`src/rtl/bch_enc_3_order_seq_if.sv`:
```
// Handshake/bus bundle for the bit-serial BCH(1023,993) encoder.
// BCH_ENC_SHORT_EN adds the shortened-code length input.
interface bch_enc_3_order_seq_if;
    logic in_ctr_start;
    logic in_ctr_en;
    logic in_msg_bit;
`ifdef BCH_ENC_SHORT_EN
    localparam int unsigned LEN_W = 10;
    logic [LEN_W-1:0] in_msg_len;
`endif
    logic out_code_bit;
    logic out_code_valid;
    logic out_msg_phase;
    logic out_busy;
    logic out_done;

    modport master (
`ifdef BCH_ENC_SHORT_EN
        output in_msg_len,
`endif
        output in_ctr_start, in_ctr_en, in_msg_bit,
        input  out_code_bit, out_code_valid, out_msg_phase, out_busy, out_done
    );

    modport slave (
`ifdef BCH_ENC_SHORT_EN
        input  in_msg_len,
`endif
        input  in_ctr_start, in_ctr_en, in_msg_bit,
        output out_code_bit, out_code_valid, out_msg_phase, out_busy, out_done
    );
endinterface

```
`src/rtl/bch_enc_3_order_seq.sv`:
```
// Bit-serial systematic BCH(1023,993) t=3 encoder: message pass-through then 30 parity bits.
// Optional macro BCH_ENC_SHORT_EN enables a per-codeword shortened message length.
module bch_enc_3_order_seq #(
    parameter int unsigned GF_LEN  = 10,
    parameter int unsigned MSG_LEN = 993,
    parameter int unsigned PAR_LEN = 30
) (
    input logic                  clk,
    input logic                  in_ctr_Arst_n,
    bch_enc_3_order_seq_if.slave bus
);
    localparam int unsigned       IW       = $clog2(GF_LEN + 1);
    localparam logic [GF_LEN-1:0] PRIM_LOW = GF_LEN'(10'h009);
    localparam logic [GF_LEN-1:0] MSG_LAST = GF_LEN'(MSG_LEN - 1);
    localparam logic [GF_LEN-1:0] PAR_LAST = GF_LEN'(PAR_LEN - 1);

    // GF(2^10) multiply modulo p(x) = x^10 + x^3 + 1
    function automatic logic [GF_LEN-1:0] gf_mul(input logic [GF_LEN-1:0] a,
                                                 input logic [GF_LEN-1:0] b);
        logic [GF_LEN-1:0] p;
        logic [GF_LEN-1:0] x;
        p = '0;
        x = a;
        for (int unsigned i = 0; i < GF_LEN; i++) begin
            if (b[IW'(i)]) p = p ^ x;
            x = {x[GF_LEN-2:0], 1'b0} ^ (x[GF_LEN-1] ? PRIM_LOW : '0);
        end
        return p;
    endfunction

    // Minimal polynomial of alpha^e as the product of (x + beta) over its conjugates
    function automatic logic [GF_LEN:0] min_poly(input int unsigned e);
        logic [GF_LEN:0][GF_LEN-1:0] c;
        logic [GF_LEN-1:0]           b;
        logic [GF_LEN:0]             m;
        b = GF_LEN'(1);
        for (int unsigned i = 0; i < e; i++) b = gf_mul(b, GF_LEN'(2));
        c    = '0;
        c[0] = GF_LEN'(1);
        for (int unsigned j = 0; j < GF_LEN; j++) begin
            for (int unsigned k = GF_LEN; k > 0; k--)
                c[IW'(k)] = c[IW'(k - 1)] ^ gf_mul(c[IW'(k)], b);
            c[0] = gf_mul(c[0], b);
            b    = gf_mul(b, b);
        end
        for (int unsigned k = 0; k <= GF_LEN; k++) m[IW'(k)] = c[IW'(k)][0];
        return m;
    endfunction

    function automatic logic [PAR_LEN:0] poly_mul(input logic [PAR_LEN:0] a,
                                                  input logic [GF_LEN:0]  b);
        logic [PAR_LEN:0] p;
        p = '0;
        for (int unsigned i = 0; i <= GF_LEN; i++)
            if (b[IW'(i)]) p = p ^ (a << i);
        return p;
    endfunction

    // g(x) = m1 * m3 * m5; the x^30 term stays implicit in the LFSR
    localparam logic [PAR_LEN:0]   G_FULL   = poly_mul(poly_mul((PAR_LEN + 1)'(min_poly(1)),
                                                                min_poly(3)), min_poly(5));
    localparam logic [PAR_LEN-1:0] GEN_POLY = G_FULL[PAR_LEN-1:0];

    typedef enum logic [1:0] {IDLE, MSG, PAR} state_t;

    state_t             state_q, state_d;
    logic [PAR_LEN-1:0] r_q, r_d;
    logic [GF_LEN-1:0]  cnt_q, cnt_d;
    logic [GF_LEN-1:0]  msg_last;
    logic               fin_q, fin_d;
    logic               fb;
    logic               code_bit_d, code_valid_d, msg_phase_d, busy_d, done_d;

`ifdef BCH_ENC_SHORT_EN
    logic [GF_LEN-1:0] msg_last_q, msg_last_d;
    assign msg_last = msg_last_q;
`else
    assign msg_last = MSG_LAST;
`endif

    // Next-state, parity LFSR and output staging
    always_comb begin
        state_d      = state_q;
        r_d          = r_q;
        cnt_d        = cnt_q;
        fin_d        = 1'b0;
        code_bit_d   = 1'b0;
        code_valid_d = 1'b0;
        msg_phase_d  = 1'b0;
        done_d       = fin_q;
        fb           = bus.in_msg_bit ^ r_q[PAR_LEN-1];
`ifdef BCH_ENC_SHORT_EN
        msg_last_d   = msg_last_q;
`endif
        unique case (state_q)
            IDLE: begin
                if (bus.in_ctr_start) begin
                    r_d     = '0;
                    cnt_d   = '0;
                    state_d = MSG;
`ifdef BCH_ENC_SHORT_EN
                    if (bus.in_msg_len == '0 || bus.in_msg_len > GF_LEN'(MSG_LEN))
                        msg_last_d = MSG_LAST;
                    else
                        msg_last_d = bus.in_msg_len - GF_LEN'(1);
`endif
                end
            end
            MSG: begin
                if (bus.in_ctr_en) begin
                    r_d          = {r_q[PAR_LEN-2:0], 1'b0} ^ (fb ? GEN_POLY : '0);
                    code_bit_d   = bus.in_msg_bit;
                    code_valid_d = 1'b1;
                    msg_phase_d  = 1'b1;
                    cnt_d        = cnt_q + GF_LEN'(1);
                    if (cnt_q == msg_last) begin
                        cnt_d   = '0;
                        state_d = PAR;
                    end
                end
            end
            PAR: begin
                if (bus.in_ctr_en) begin
                    r_d          = r_q << 1;
                    code_bit_d   = r_q[PAR_LEN-1];
                    code_valid_d = 1'b1;
                    cnt_d        = cnt_q + GF_LEN'(1);
                    if (cnt_q == PAR_LAST) begin
                        cnt_d   = '0;
                        state_d = IDLE;
                        fin_d   = 1'b1;
                    end
                end
            end
            default: state_d = IDLE;
        endcase
        // busy stays up through the cycle between the last parity bit and done
        busy_d = (state_d != IDLE) || fin_d;
    end

    always_ff @(posedge clk or negedge in_ctr_Arst_n) begin
        if (!in_ctr_Arst_n) begin
            state_q            <= IDLE;
            r_q                <= '0;
            cnt_q              <= '0;
            fin_q              <= 1'b0;
            bus.out_code_bit   <= 1'b0;
            bus.out_code_valid <= 1'b0;
            bus.out_msg_phase  <= 1'b0;
            bus.out_busy       <= 1'b0;
            bus.out_done       <= 1'b0;
`ifdef BCH_ENC_SHORT_EN
            msg_last_q         <= MSG_LAST;
`endif
        end else begin
            state_q            <= state_d;
            r_q                <= r_d;
            cnt_q              <= cnt_d;
            fin_q              <= fin_d;
            bus.out_code_bit   <= code_bit_d;
            bus.out_code_valid <= code_valid_d;
            bus.out_msg_phase  <= msg_phase_d;
            bus.out_busy       <= busy_d;
            bus.out_done       <= done_d;
`ifdef BCH_ENC_SHORT_EN
            msg_last_q         <= msg_last_d;
`endif
        end
    end
endmodule

```
`src/flat_wrapper.sv`:
```
// flat-port wrapper written by rule: the top's interface ports become plain ports
module bch_enc_3_order_seq_flat 
#(
    parameter int unsigned GF_LEN  = 10,
    parameter int unsigned MSG_LEN = 993,
    parameter int unsigned PAR_LEN = 30
)
  (clk, in_ctr_Arst_n, bus_in_ctr_start, bus_in_ctr_en, bus_in_msg_bit, bus_out_code_bit, bus_out_code_valid, bus_out_msg_phase, bus_out_busy, bus_out_done);
  bch_enc_3_order_seq_if bus_i ();
  input logic clk;
  input logic in_ctr_Arst_n;
  input wire logic [$bits(bus_i.in_ctr_start)-1:0] bus_in_ctr_start;
  input wire logic [$bits(bus_i.in_ctr_en)-1:0] bus_in_ctr_en;
  input wire logic [$bits(bus_i.in_msg_bit)-1:0] bus_in_msg_bit;
  output wire logic [$bits(bus_i.out_code_bit)-1:0] bus_out_code_bit;
  output wire logic [$bits(bus_i.out_code_valid)-1:0] bus_out_code_valid;
  output wire logic [$bits(bus_i.out_msg_phase)-1:0] bus_out_msg_phase;
  output wire logic [$bits(bus_i.out_busy)-1:0] bus_out_busy;
  output wire logic [$bits(bus_i.out_done)-1:0] bus_out_done;
  assign bus_i.in_ctr_start = bus_in_ctr_start;
  assign bus_i.in_ctr_en = bus_in_ctr_en;
  assign bus_i.in_msg_bit = bus_in_msg_bit;
  assign bus_out_code_bit = bus_i.out_code_bit;
  assign bus_out_code_valid = bus_i.out_code_valid;
  assign bus_out_msg_phase = bus_i.out_msg_phase;
  assign bus_out_busy = bus_i.out_busy;
  assign bus_out_done = bus_i.out_done;
  bch_enc_3_order_seq #(.GF_LEN(GF_LEN), .MSG_LEN(MSG_LEN), .PAR_LEN(PAR_LEN)) u_core (.clk(clk), .in_ctr_Arst_n(in_ctr_Arst_n), .bus(bus_i));
endmodule
```
`config.mk`:
```
export PLATFORM = ihp-sg13g2
export DESIGN_NAME = bch_enc_3_order_seq_flat
export DESIGN_NICKNAME = d
export VERILOG_FILES = /design/src/rtl/bch_enc_3_order_seq_if.sv /design/src/rtl/bch_enc_3_order_seq.sv /design/src/flat_wrapper.sv
export SDC_FILE = /design/constraint.sdc
export NUM_CORES = 1
export LEC_CHECK = 0
export ABC_AREA = 1
export BUFFER_PORTS_ARGS = -buffer_cell sg13g2_buf_2
export CAP_MARGIN = 20
export CORE_MARGIN = 20
export CORE_UTILIZATION = 50
export CTS_CLUSTER_DIAMETER = 150
export CTS_CLUSTER_SIZE = 8
export DETAILED_ROUTE_END_ITERATION = 8
export MAX_ROUTING_LAYER = Metal4
export PLACE_DENSITY = 0.69
export SLEW_MARGIN = 20
export SYNTH_ARGS = -nofsm -noshare
export SYNTH_HDL_FRONTEND = slang
export SYNTH_SLANG_ARGS = --single-unit
```
`constraint.sdc`:
```
create_clock -name clk -period 2.6 [get_ports clk]
set_input_delay 0.26 -clock clk [delete_from_list [all_inputs] [get_ports clk]]
set_output_delay 0.26 -clock clk [all_outputs]
set_load 0.005 [all_outputs]
```
==> results of run 1 <==
worst reg2reg max path: stages, from the launching register on:
cell,delay [ps]
dfrbpq_1,250
nand2_1,110
nor3_2,130
nand2_2,80
a21oi_2,70
nand2_2,100
nand2_2,100
buf_1,220
buf_1,210
nand2_2,60
nand2_1,40
through the flow:
step,instance area (um2),cells
after floorplan,4523,288
after global placement,4639,311
after detailed placement,4639,311
after CTS,4770,320
after global routing,4770,320
final,4770,320
worst max-delay path by stage:
stage | start | end | slack, ps | cells past startpoint
2_1_floorplan | u_core.cnt_q[8] | u_core.cnt_q[8] | 1510 | 9
3_3_place_gp | u_core.cnt_q[8] | u_core.r_q[4] | 1140 | 10
4_1_cts | u_core.cnt_q[8] | u_core.r_q[16] | 1080 | 10
3_5_place_dp | u_core.cnt_q[8] | u_core.r_q[4] | 1100 | 10
5_1_grt | u_core.cnt_q[8] | u_core.r_q[4] | 940 | 10
6_report | u_core.cnt_q[8] | u_core.r_q[16] | 1100 | 10
state kept, by name, summed over array words and instances (netlist names):
register                   flops
u_core.r_q                    30
u_core.cnt_q                  10
u_core.state_q                 2
u_core.bus.out_busy            1
u_core.bus.out_code_bit        1
u_core.bus.out_code_valid      1
u_core.bus.out_done            1
u_core.bus.out_msg_phase       1
u_core.done_d                  1
layout make-up:
class	count	area, um2	area share
Sequential cell	48	2351	0.4930
Multi-Input combinational cell	217	1956	0.4100
Clock buffer	9	130.6	0.02739
Inverter	15	90.72	0.01902
Timing Repair Buffer	31	241.3	0.05059
synth_stat cells (2+ instances only):
master | n | area [um2]
buf_1 | 3 | 21.77
buf_8 | 4 | 94.35
dfrbpq_1 | 48 | 2351
inv_2 | 2 | 14.52
nand2_1 | 78 | 566.1
nor3_1 | 8 | 72.58
xor2_1 | 2 | 29.03
nor2_1 | 22 | 159.7
nor3_2 | 3 | 48.99
nand2_2 | 52 | 566.1
xnor2_1 | 5 | 72.58
inv_1 | 12 | 65.32
nor2b_1 | 4 | 36.29
a21oi_1 | 14 | 127.0
nor2_2 | 4 | 43.55
nand3_1 | 20 | 181.4
cell families (layout without fill, tap and decap cells):
family                 count (synthesis)  after routing
flip-flops                            48             48
buffers and inverters                 23             55
AND/OR/NAND/NOR                      194            194
XOR/XNOR                               7              7
AO/OA/AOI/OAI                         16             16
per-layer routing:
metal,routed length (um),part of all wire,track usage
Metal4,110,0.017,0
Metal5,0,0,-
Metal3,2865,0.45,0.08699
Metal2,3336,0.53,0.1325
power breakdown:
group	switching, mW	internal, mW	total (mW)
logic	0.163	0.131	0.294
registers	0.0936	1.23	1.32
clock network	0.156	0.127	0.283
==> flow_metrics.py, run 1 <==
metrics = {
    "route": {
        "drt_iter0_drc": 95,
        "drt-wirelength-per-cell_um": 19.72,
        "drc_errors": 0,
        "num_vias": 1846,
        "vias_per_cell": 5.769,
        "finalWirelength_um": 6311,
        "firstDrtPassIters": 4,
        "final_antenna_net_count": 0,
    },
    "clock_network": {
        "clock_buffers_created_by_tritoncts": 9,
        "hold_buffers": 0,
        "cts.repair_timing.setup_buffer_count": 0,
        "cts_htree_levels": 3,
        "cts_tree": "built",
        "cts_max_path_bufs": 2,
        "clock_sink_count": 48,
        "clock_pin_slew_of_the_registers_on_the_worst_case_setup_and_hold_paths_ps": 50,
        "post_cts_resized": 0,
        "root_buffer": "buf_4",
        "clkLatencyLatePin_ps": 230,
    },
    "critical_path": {
        "worstReg2RegStart": "u_core.cnt_q[8]",
        "cp_data_arrival_time_ps": 1610,
        "timing.critical_path.required_ps": 2710,
        "critical_path_cell_list": "nand2_1 -> nor3_2 -> nand2_2 -> a21oi_2 -> nand2_2 -> nand2_2 -> buf_1 -> buf_1 -> nand2_2 -> nand2_1",
        "worstReg2RegEnd": "u_core.r_q[16]",
        "timing.reg2reg.setup_slack_ps": 1100,
        "setup.worst_path.class": "flip-flop to flip-flop",
        "end_kind": "flip-flop",
        "critical_path.slowest_cell": "dfrbpq_1",
        "cp_slowest_stage_delay_ps": 250,
        "reg2reg_depth": 10,
        "worstPathBufferInverterCount": 2,
        "cp_common_cell": "nand2_2",
        "critPathMaxFanout": 8,
        "timing.critical_path.from_type": "flip-flop",
        "crit_family": "simple AND/OR/NAND/NOR gates",
    },
    "synthesis": {
        "ys_seq_elements": 48,
        "post_synth_inst_count": 288,
        "synthXorXnorAreaFrac": 0.02246,
        "synth.net_count": 293,
        "postSynth.topFlopCell": "dfrbpq_1",
        "warning_count_from_the_yosys_run": 1,
        "netlist_area_um2": 4523,
        "synth_comb_area_leader": "simple AND/OR/NAND/NOR gates",
        "synthMuxAreaShare": 0,
        "syn_area_per_cell_um2": 15.71,
        "fraction_of_the_mapped_netlist_area_in_compound_gates": 0.03329,
        "synth_simple_gate_area_share": 0.3767,
        "netlist-cell-type-count": 23,
        "sequential_area_share_after_synthesis": 0.5199,
    },
    "worst_hold_path": {
        "hold_path.class": "flip-flop to flip-flop",
        "hold_path_end": "u_core.bus.out_done",
        "timing.hold.worst.start": "u_core.done_d",
        "min_delay_path_depth": 0,
    },
    "global_routing": {
        "grt_first_pass_wirelength_um": 11120,
        "initial_antenna_violation_count": 0,
        "grt_pass1_vias": 1988,
        "grt_usage": 0.07452,
        "grt_remaining_overflow": 0,
        "grt_start_max_net_pins": 9,
    },
    "timing": {
        "fmaxAchievable_ghz": 0.6654,
        "maxSlewHeadroom": 0.8804,
        "final.period_utilization": 0.5780,
        "final-max-slew-violation-count": 0,
        "final-setup-viol-count": 0,
        "hold_violation_count_in_the_final_report": 0,
        "worst_slack_ps": 1097,
        "fanout_violations": 0,
        "grt_setup_unrepaired": "false",
        "layout_min_cycle_time_ps": 1503,
        "timing_worst_slew_pin_value_ps": 299.9,
        "clock_tree_skew_after_final_layout_ps": 3.699,
        "summed_negative_setup_slack_over_all_endpoints_ps": 0,
        "hold-worst-slack_ps": 202.3,
    },
    "cells_and_area": {
        "proportion_of_layout_cells_with_a_drive_suffix_above_1": 0.2531,
        "nFillCells": 478,
        "layout_commonest_cell": "nand2_1",
        "antenna_cells": 0,
        "area_delta_synth_final_pct": 5.455,
        "nets": 327,
        "layout_common_cells": "nand2_1, nand2_2, dfrbpq_1",
        "final_util": 0.5560,
    },
    "die": {
        "design.die.area_um2": 18260,
        "ios": 10,
        "std_cell_rows": 24,
        "fp.coreArea_um2": 8578,
        "initial_core_utilization": 0.5273,
        "die_w_um": 135.1,
        "tap-cell-count": 0,
        "die_height_um": 135.1,
    },
    "job": {
        "cap_viol_max_count": 0,
    },
    "place": {
        "port-buffer-count": 9,
        "place.gp.congestion": 0.5606,
        "dp_hpwl_um": 4764,
        "place_ws_ps": 1103,
    },
    "outcome": {
        "status": "complete, no violations",
    },
    "power_and_ir_drop": {
        "report.power.total_mw": 1.897,
        "p_per_area_nw_per_um2": 397.8,
        "leakagePower_nw": 261.3,
        "ir_worst_vdd_mv": 1.985,
    },
}
(Power assumes the default switching activity.)
==> run 2: changes to the inputs <==
Clock period 2.6 ns to 1.4 ns, I/O delays scaled along.
==> run 2 against run 1 <==
Against the previous run:
- register-to-register slack worse by 970 ps
- power is 86% higher
- global-route usage decreased by 0.079 points
- clock skew increased by 1.6 ps
- cell area is 1.5% higher
- critical path depth decreased by 1
- sequential power rose by 86%
- first-iteration DRC count fell by 37%
- non-clock buffer count is 3 higher
- wire length is 1.3% higher
- clock-buffer cell count unchanged
- maximum frequency grew 18%
- highest routed layer unchanged
==> flow_metrics.py, run 2 (same netlist as run 1, synthesis figures left out) <==
metrics = {
    "outcome": {
        "status": "complete, no violations",
    },
    "cells_and_area": {
        "layout_common_cells": "nand2_1, nand2_2, dfrbpq_1",
        "finalInstanceArea_um2": 4843,
        "largest_register": "u_core.r_q",
        "nFillCells": 484,
        "antenna_cells": 0,
        "proportion_of_layout_cells_with_a_drive_suffix_above_1": 0.2632,
        "max_ffs_per_register": 30,
        "area_delta_synth_final_pct": 7.060,
        "largestRegisters": "u_core.r_q (30), u_core.cnt_q (10), u_core.state_q (2)",
        "layout_commonest_cell": "nand2_1",
        "nets": 330,
    },
    "global_routing": {
        "global_route.usage.metal2": 0.1312,
        "metal4_resource_use_gr": 0,
        "grt_pass1_vias": 1921,
        "grt_first_pass_wirelength_um": 10920,
        "groute.layer.metal3.usage": 0.08600,
        "grt_start_max_net_pins": 9,
        "grt_remaining_overflow": 0,
        "grt_busiest_layer": "Metal2",
        "grt_usage": 0.07373,
        "initial_antenna_violation_count": 0,
    },
    "power_and_ir_drop": {
        "internal_power_mw": 2.765,
        "power_switching_share": 0.2160,
        "clock_power_share": 0.147,
        "power.share.sequential": 0.694,
        "ir_worst_vdd_mv": 8.477,
        "report.power.total_mw": 3.528,
        "power.switching_mw": 0.7621,
        "p_per_area_nw_per_um2": 728.5,
        "comb_power_share": 0.159,
        "leakagePower_nw": 254.0,
    },
    "clock_network": {
        "clock_sink_count": 48,
        "cts_max_path_bufs": 2,
        "cts_htree_levels": 3,
        "clock_buffers_created_by_tritoncts": 9,
        "hold_buffers": 0,
        "post_cts_resized": 0,
        "clkLatencyLatePin_ps": 230,
        "cts_tree": "built",
        "root_buffer": "buf_4",
        "clock_pin_slew_of_the_registers_on_the_worst_case_setup_and_hold_paths_ps": 50,
        "cts.repair_timing.setup_buffer_count": 0,
    },
    "critical_path": {
        "worstReg2RegEnd": "u_core.r_q[16]",
        "timing.critical_path.from_type": "flip-flop",
        "end_kind": "flip-flop",
        "crit_path_end": "u_core.r_q[16]",
        "timing.reg2reg.setup_slack_ps": 120,
        "timing.critical_path.required_ps": 1510,
        "reg2reg_depth": 9,
        "worstSetupStartpoint": "u_core.cnt_q[9]",
        "setup.worst_path.class": "flip-flop to flip-flop",
        "cp_data_arrival_time_ps": 1380,
        "critPathMaxFanout": 8,
        "worstReg2RegStart": "u_core.cnt_q[9]",
    },
    "route": {
        "firstDrtPassIters": 4,
        "drt-wirelength-per-cell_um": 19.78,
        "final_antenna_net_count": 0,
        "finalWirelength_um": 6390,
        "drt_iter0_drc": 60,
        "num_vias": 1861,
        "vias_per_cell": 5.762,
        "drc_errors": 0,
    },
    "timing": {
        "timing_worst_slew_pin_value_ps": 292.6,
        "fmaxAchievable_ghz": 0.7841,
        "summed_negative_setup_slack_over_all_endpoints_ps": 0,
        "final-setup-viol-count": 0,
        "layout_min_cycle_time_ps": 1275,
        "hold-worst-slack_ps": 113.4,
        "final.period_utilization": 0.9109,
        "final-max-slew-violation-count": 0,
        "grt_setup_unrepaired": "false",
        "fanout_violations": 0,
        "hold_violation_count_in_the_final_report": 0,
        "clock_tree_skew_after_final_layout_ps": 5.269,
        "maxSlewHeadroom": 0.8833,
    },
    "place": {
        "placedInstanceArea_um2": 4712,
        "dp_hpwl_um": 4833,
        "place.gp.congestion": 0.5616,
        "port-buffer-count": 9,
    },
    "worst_hold_path": {
        "hold_path.class": "input pin to flip-flop",
        "timing.hold.worst.start": "bus_in_ctr_en",
    },
    "die": {
        "initial_core_utilization": 0.5273,
        "ios": 10,
        "die_w_um": 135.1,
        "std_cell_rows": 24,
        "fp.coreArea_um2": 8578,
        "tap-cell-count": 0,
        "design.die.area_um2": 18260,
        "die_height_um": 135.1,
    },
    "job": {
        "cap_viol_max_count": 0,
    },
}
## run 2: changes by cell type in the layout (fill, tap and decap cells not counted), sizes merged
cell / delta
buf: +3
## run 2: critical path: stages (launching register included)
cell	delay [ps]
dfrbpq_1	230
nand2_1	110
nor3_2	130
nand2_2	90
a21oi_2	80
nand2_2	80
nand2_2	70
buf_1	230
nand2_2	80
nand2_1	50
## run 2: cell type report
| type | count | area (um2) | area share |
|---|---|---|---|
| Sequential cell | 48 | 2351 | 0.4856 |
| Multi-Input combinational cell | 217 | 1956 | 0.4039 |
| Timing Repair Buffer | 34 | 313.9 | 0.06482 |
| Clock buffer | 9 | 130.6 | 0.02698 |
| Inverter | 15 | 90.72 | 0.01873 |
## run 2: how the worst min path moves through the flow
| stage | endpoint | slack, ps | cells past startpoint |
|---|---|---|---|
| 2_1_floorplan | u_core.bus.out_done | 180 | 0 |
| 3_3_place_gp | u_core.bus.out_done | 180 | 0 |
| 3_5_place_dp | u_core.bus.out_done | 190 | 0 |
| 4_1_cts | u_core.bus.out_msg_phase | 110 | 3 |
| 5_1_grt | u_core.done_d | 110 | 3 |
| 6_report | u_core.bus.out_msg_phase | 110 | 3 |
## run 2: metrics by stage
stage	util	cells	setup slack, ps
6_report	0.5645	323	124.7
5_1_grt	0.5645	323	15.60
4_1_cts	0.5645	323	116.1
3_5_place_dp	0.5493	314	118.3
3_3_place_gp	0.5493	314	182.9
2_1_floorplan	-	288	314.6
## run 2: routing by layer
metal / part of all wire / routed length (um)
Metal5: 0 / 0
Metal3: 0.44 / 2824
Metal4: 0.021 / 137
Metal2: 0.54 / 3429
## run 2: power groups by stage
stage	logic [mW]	clock network [mW]	registers, mW
3_5_place_dp	0.563	0	2.47
5_1_grt	0.636	0.578	2.47
2_1_floorplan	0.437	0	2.44
4_1_cts	0.565	0.535	2.45
3_3_place_gp	0.541	0	2.47
6_report	0.560	0.520	2.45
==> run 3: changes to the inputs <==
Settings changed: GPL_TIMING_DRIVEN from default to 0.
Clock period 1.4 ns to 1.3 ns, I/O delays scaled along.
==> run 3 against run 2 <==
Against the previous run:
- sequential share of layout area shrank 1.5 points
- via count grew 3.1%
- worst setup slack lost 33 ps
- critical path type unchanged
- sequential power grew 8.2%
- highest routed layer unchanged
- largest cell class unchanged
- first-iteration DRC count grew 38%
==> flow_metrics.py, run 3 (same netlist as run 1, synthesis figures left out) <==
metrics = {
    "outcome": {
        "status": "complete, no violations",
    },
    "worst_hold_path": {
        "min_delay_path_depth": 3,
        "timing.hold.worst.start": "bus_in_msg_bit",
        "hold_path_end": "u_core.bus.out_code_bit",
        "hold_path.class": "input pin to flip-flop",
    },
    "power_and_ir_drop": {
        "clock_power_share": 0.148,
        "power_switching_share": 0.2199,
        "internal_power_mw": 3.006,
        "power.share.sequential": 0.687,
        "report.power.total_mw": 3.853,
        "ir_worst_vdd_mv": 8.604,
        "p_per_area_nw_per_um2": 767.5,
        "power.switching_mw": 0.8471,
        "leakagePower_nw": 249.9,
        "comb_power_share": 0.165,
    },
    "clock_network": {
        "clock_buffers_created_by_tritoncts": 9,
        "clock_sink_count": 48,
        "cts_max_path_bufs": 2,
        "clock_pin_slew_of_the_registers_on_the_worst_case_setup_and_hold_paths_ps": 40,
        "cts_htree_levels": 3,
        "root_buffer": "buf_4",
        "cts_tree": "built",
        "clkLatencyLatePin_ps": 230,
    },
    "cells_and_area": {
        "antenna_cells": 0,
        "largest_register": "u_core.r_q",
        "nets": 335,
        "area_delta_synth_final_pct": 10.99,
        "layout_commonest_cell": "nand2_1",
        "stdcell_count": 328,
        "layout_common_cells": "nand2_1, nand2_2, dfrbpq_1",
        "final_util": 0.5852,
        "nFillCells": 470,
        "largestRegisters": "u_core.r_q (30), u_core.cnt_q (10), u_core.state_q (2)",
        "max_ffs_per_register": 30,
        "proportion_of_layout_cells_with_a_drive_suffix_above_1": 0.3354,
    },
    "route": {
        "wl_metal3_um": 3264,
        "drt-wirelength-per-cell_um": 21.36,
        "wl_metal4_um": 76,
        "drt_iter0_drc": 83,
        "final_antenna_net_count": 0,
        "vias_per_cell": 5.851,
        "num_vias": 1919,
        "topRoutingLayerUsed": "Metal4",
        "drc_errors": 0,
        "finalWirelength_um": 7006,
        "detail_route.wirelength.metal2_um": 3665,
        "firstDrtPassIters": 4,
    },
    "timing": {
        "worst_slack_ps": 91.69,
        "grt_setup_unrepaired": "false",
        "layout_min_cycle_time_ps": 1208,
        "final.period_utilization": 0.9295,
        "fanout_violations": 0,
        "timing_worst_slew_pin_value_ps": 268.5,
        "fmaxAchievable_ghz": 0.8276,
        "maxSlewHeadroom": 0.8929,
        "clock_tree_skew_after_final_layout_ps": 6.151,
        "hold_violation_count_in_the_final_report": 0,
        "final-setup-viol-count": 0,
        "final-max-slew-violation-count": 0,
    },
    "die": {
        "tap-cell-count": 0,
        "fp.coreArea_um2": 8578,
        "die_height_um": 135.1,
        "design.die.area_um2": 18260,
        "die_w_um": 135.1,
        "ios": 10,
        "std_cell_rows": 24,
        "initial_core_utilization": 0.5273,
    },
    "critical_path": {
        "worstReg2RegStart": "u_core.state_q[0]",
        "cp_data_arrival_time_ps": 1320,
        "timing.critical_path.from_type": "flip-flop",
        "critPathMaxFanout": 8,
        "reg2reg_depth": 10,
        "setup.worst_path.class": "flip-flop to flip-flop",
        "timing.reg2reg.setup_slack_ps": 90,
        "timing.critical_path.required_ps": 1410,
        "worstReg2RegEnd": "u_core.r_q[13]",
        "end_kind": "flip-flop",
    },
    "global_routing": {
        "initial_antenna_violation_count": 0,
        "grt_pass1_vias": 1981,
        "grt_start_max_net_pins": 9,
        "grt_first_pass_wirelength_um": 11500,
        "grt_remaining_overflow": 0,
        "grt_usage": 0.07925,
    },
    "place": {
        "dp_hpwl_um": 5124,
        "place.gp.congestion": 0.5637,
        "place_ws_ps": -256.5,
        "placedCellCount": 315,
        "port-buffer-count": 9,
    },
    "job": {
        "cap_viol_max_count": 0,
    },
}
run 3: repair_timing:
action	in CTS	in global routing
pin swaps	1	3
resized for setup	13	22
setup endpoints to repair	38	38
setup buffers	2	2
hold buffers	0	0
run 3: per-layer routing:
layer | track usage | vias up
Metal3 | 0.09193 | 16
Metal4 | 0 | 0
Metal5 | - | -
Metal1 | - | 1027
Metal2 | 0.1417 | 876
run 3: worst max-delay path by stage:
| stage | startpoint | to | cells past startpoint |
|---|---|---|---|
| after floorplan | u_core.cnt_q[8] | u_core.cnt_q[8] | 9 |
| after global placement | u_core.cnt_q[8] | u_core.cnt_q[6] | 9 |
| after detailed placement | u_core.state_q[0] | u_core.cnt_q[6] | 10 |
| after CTS | u_core.cnt_q[9] | u_core.cnt_q[6] | 10 |
| after global routing | u_core.state_q[0] | u_core.r_q[13] | 10 |
| final | u_core.state_q[0] | u_core.r_q[13] | 10 |
run 3: area by class of cell:
type	instances	area, um2	area share
inverter	15	92.53	0.01843
clock buffer	9	130.6	0.02602
multi-input combinational	217	1970	0.3925
sequential	48	2364	0.4709
buffer	8	128.8	0.02566
timing repair buffer	31	333.9	0.06650
run 3: critical path: stages (launching register included):
cell,delay (ps)
dfrbpq_1,220
inv_4,50
nand2_2,50
buf_2,130
nand2_2,100
nand2_2,100
nand2_2,160
buf_8,120
buf_8,90
nand2_2,30
nand2_1,50
run 3: through the flow:
stage,cell area [um2],TNS [ps],hold slack (ps)
after global placement,4605,0,184.1
after global routing,5020,0,78.85
after detailed placement,4736,-7264,184.2
after floorplan,4523,0,183.6
after CTS,4922,0,88.47
final,5020,0,94.22
run 3: power groups by stage:
stage               sequential, mW  clock, mW  combinational [mW]
CTS                           2.64      0.579               0.619
finish                        2.65      0.568               0.636
floorplan                     2.62          0               0.471
detailed placement            2.66          0               0.612
global route                  2.67      0.631               0.719
global placement              2.66          0               0.575
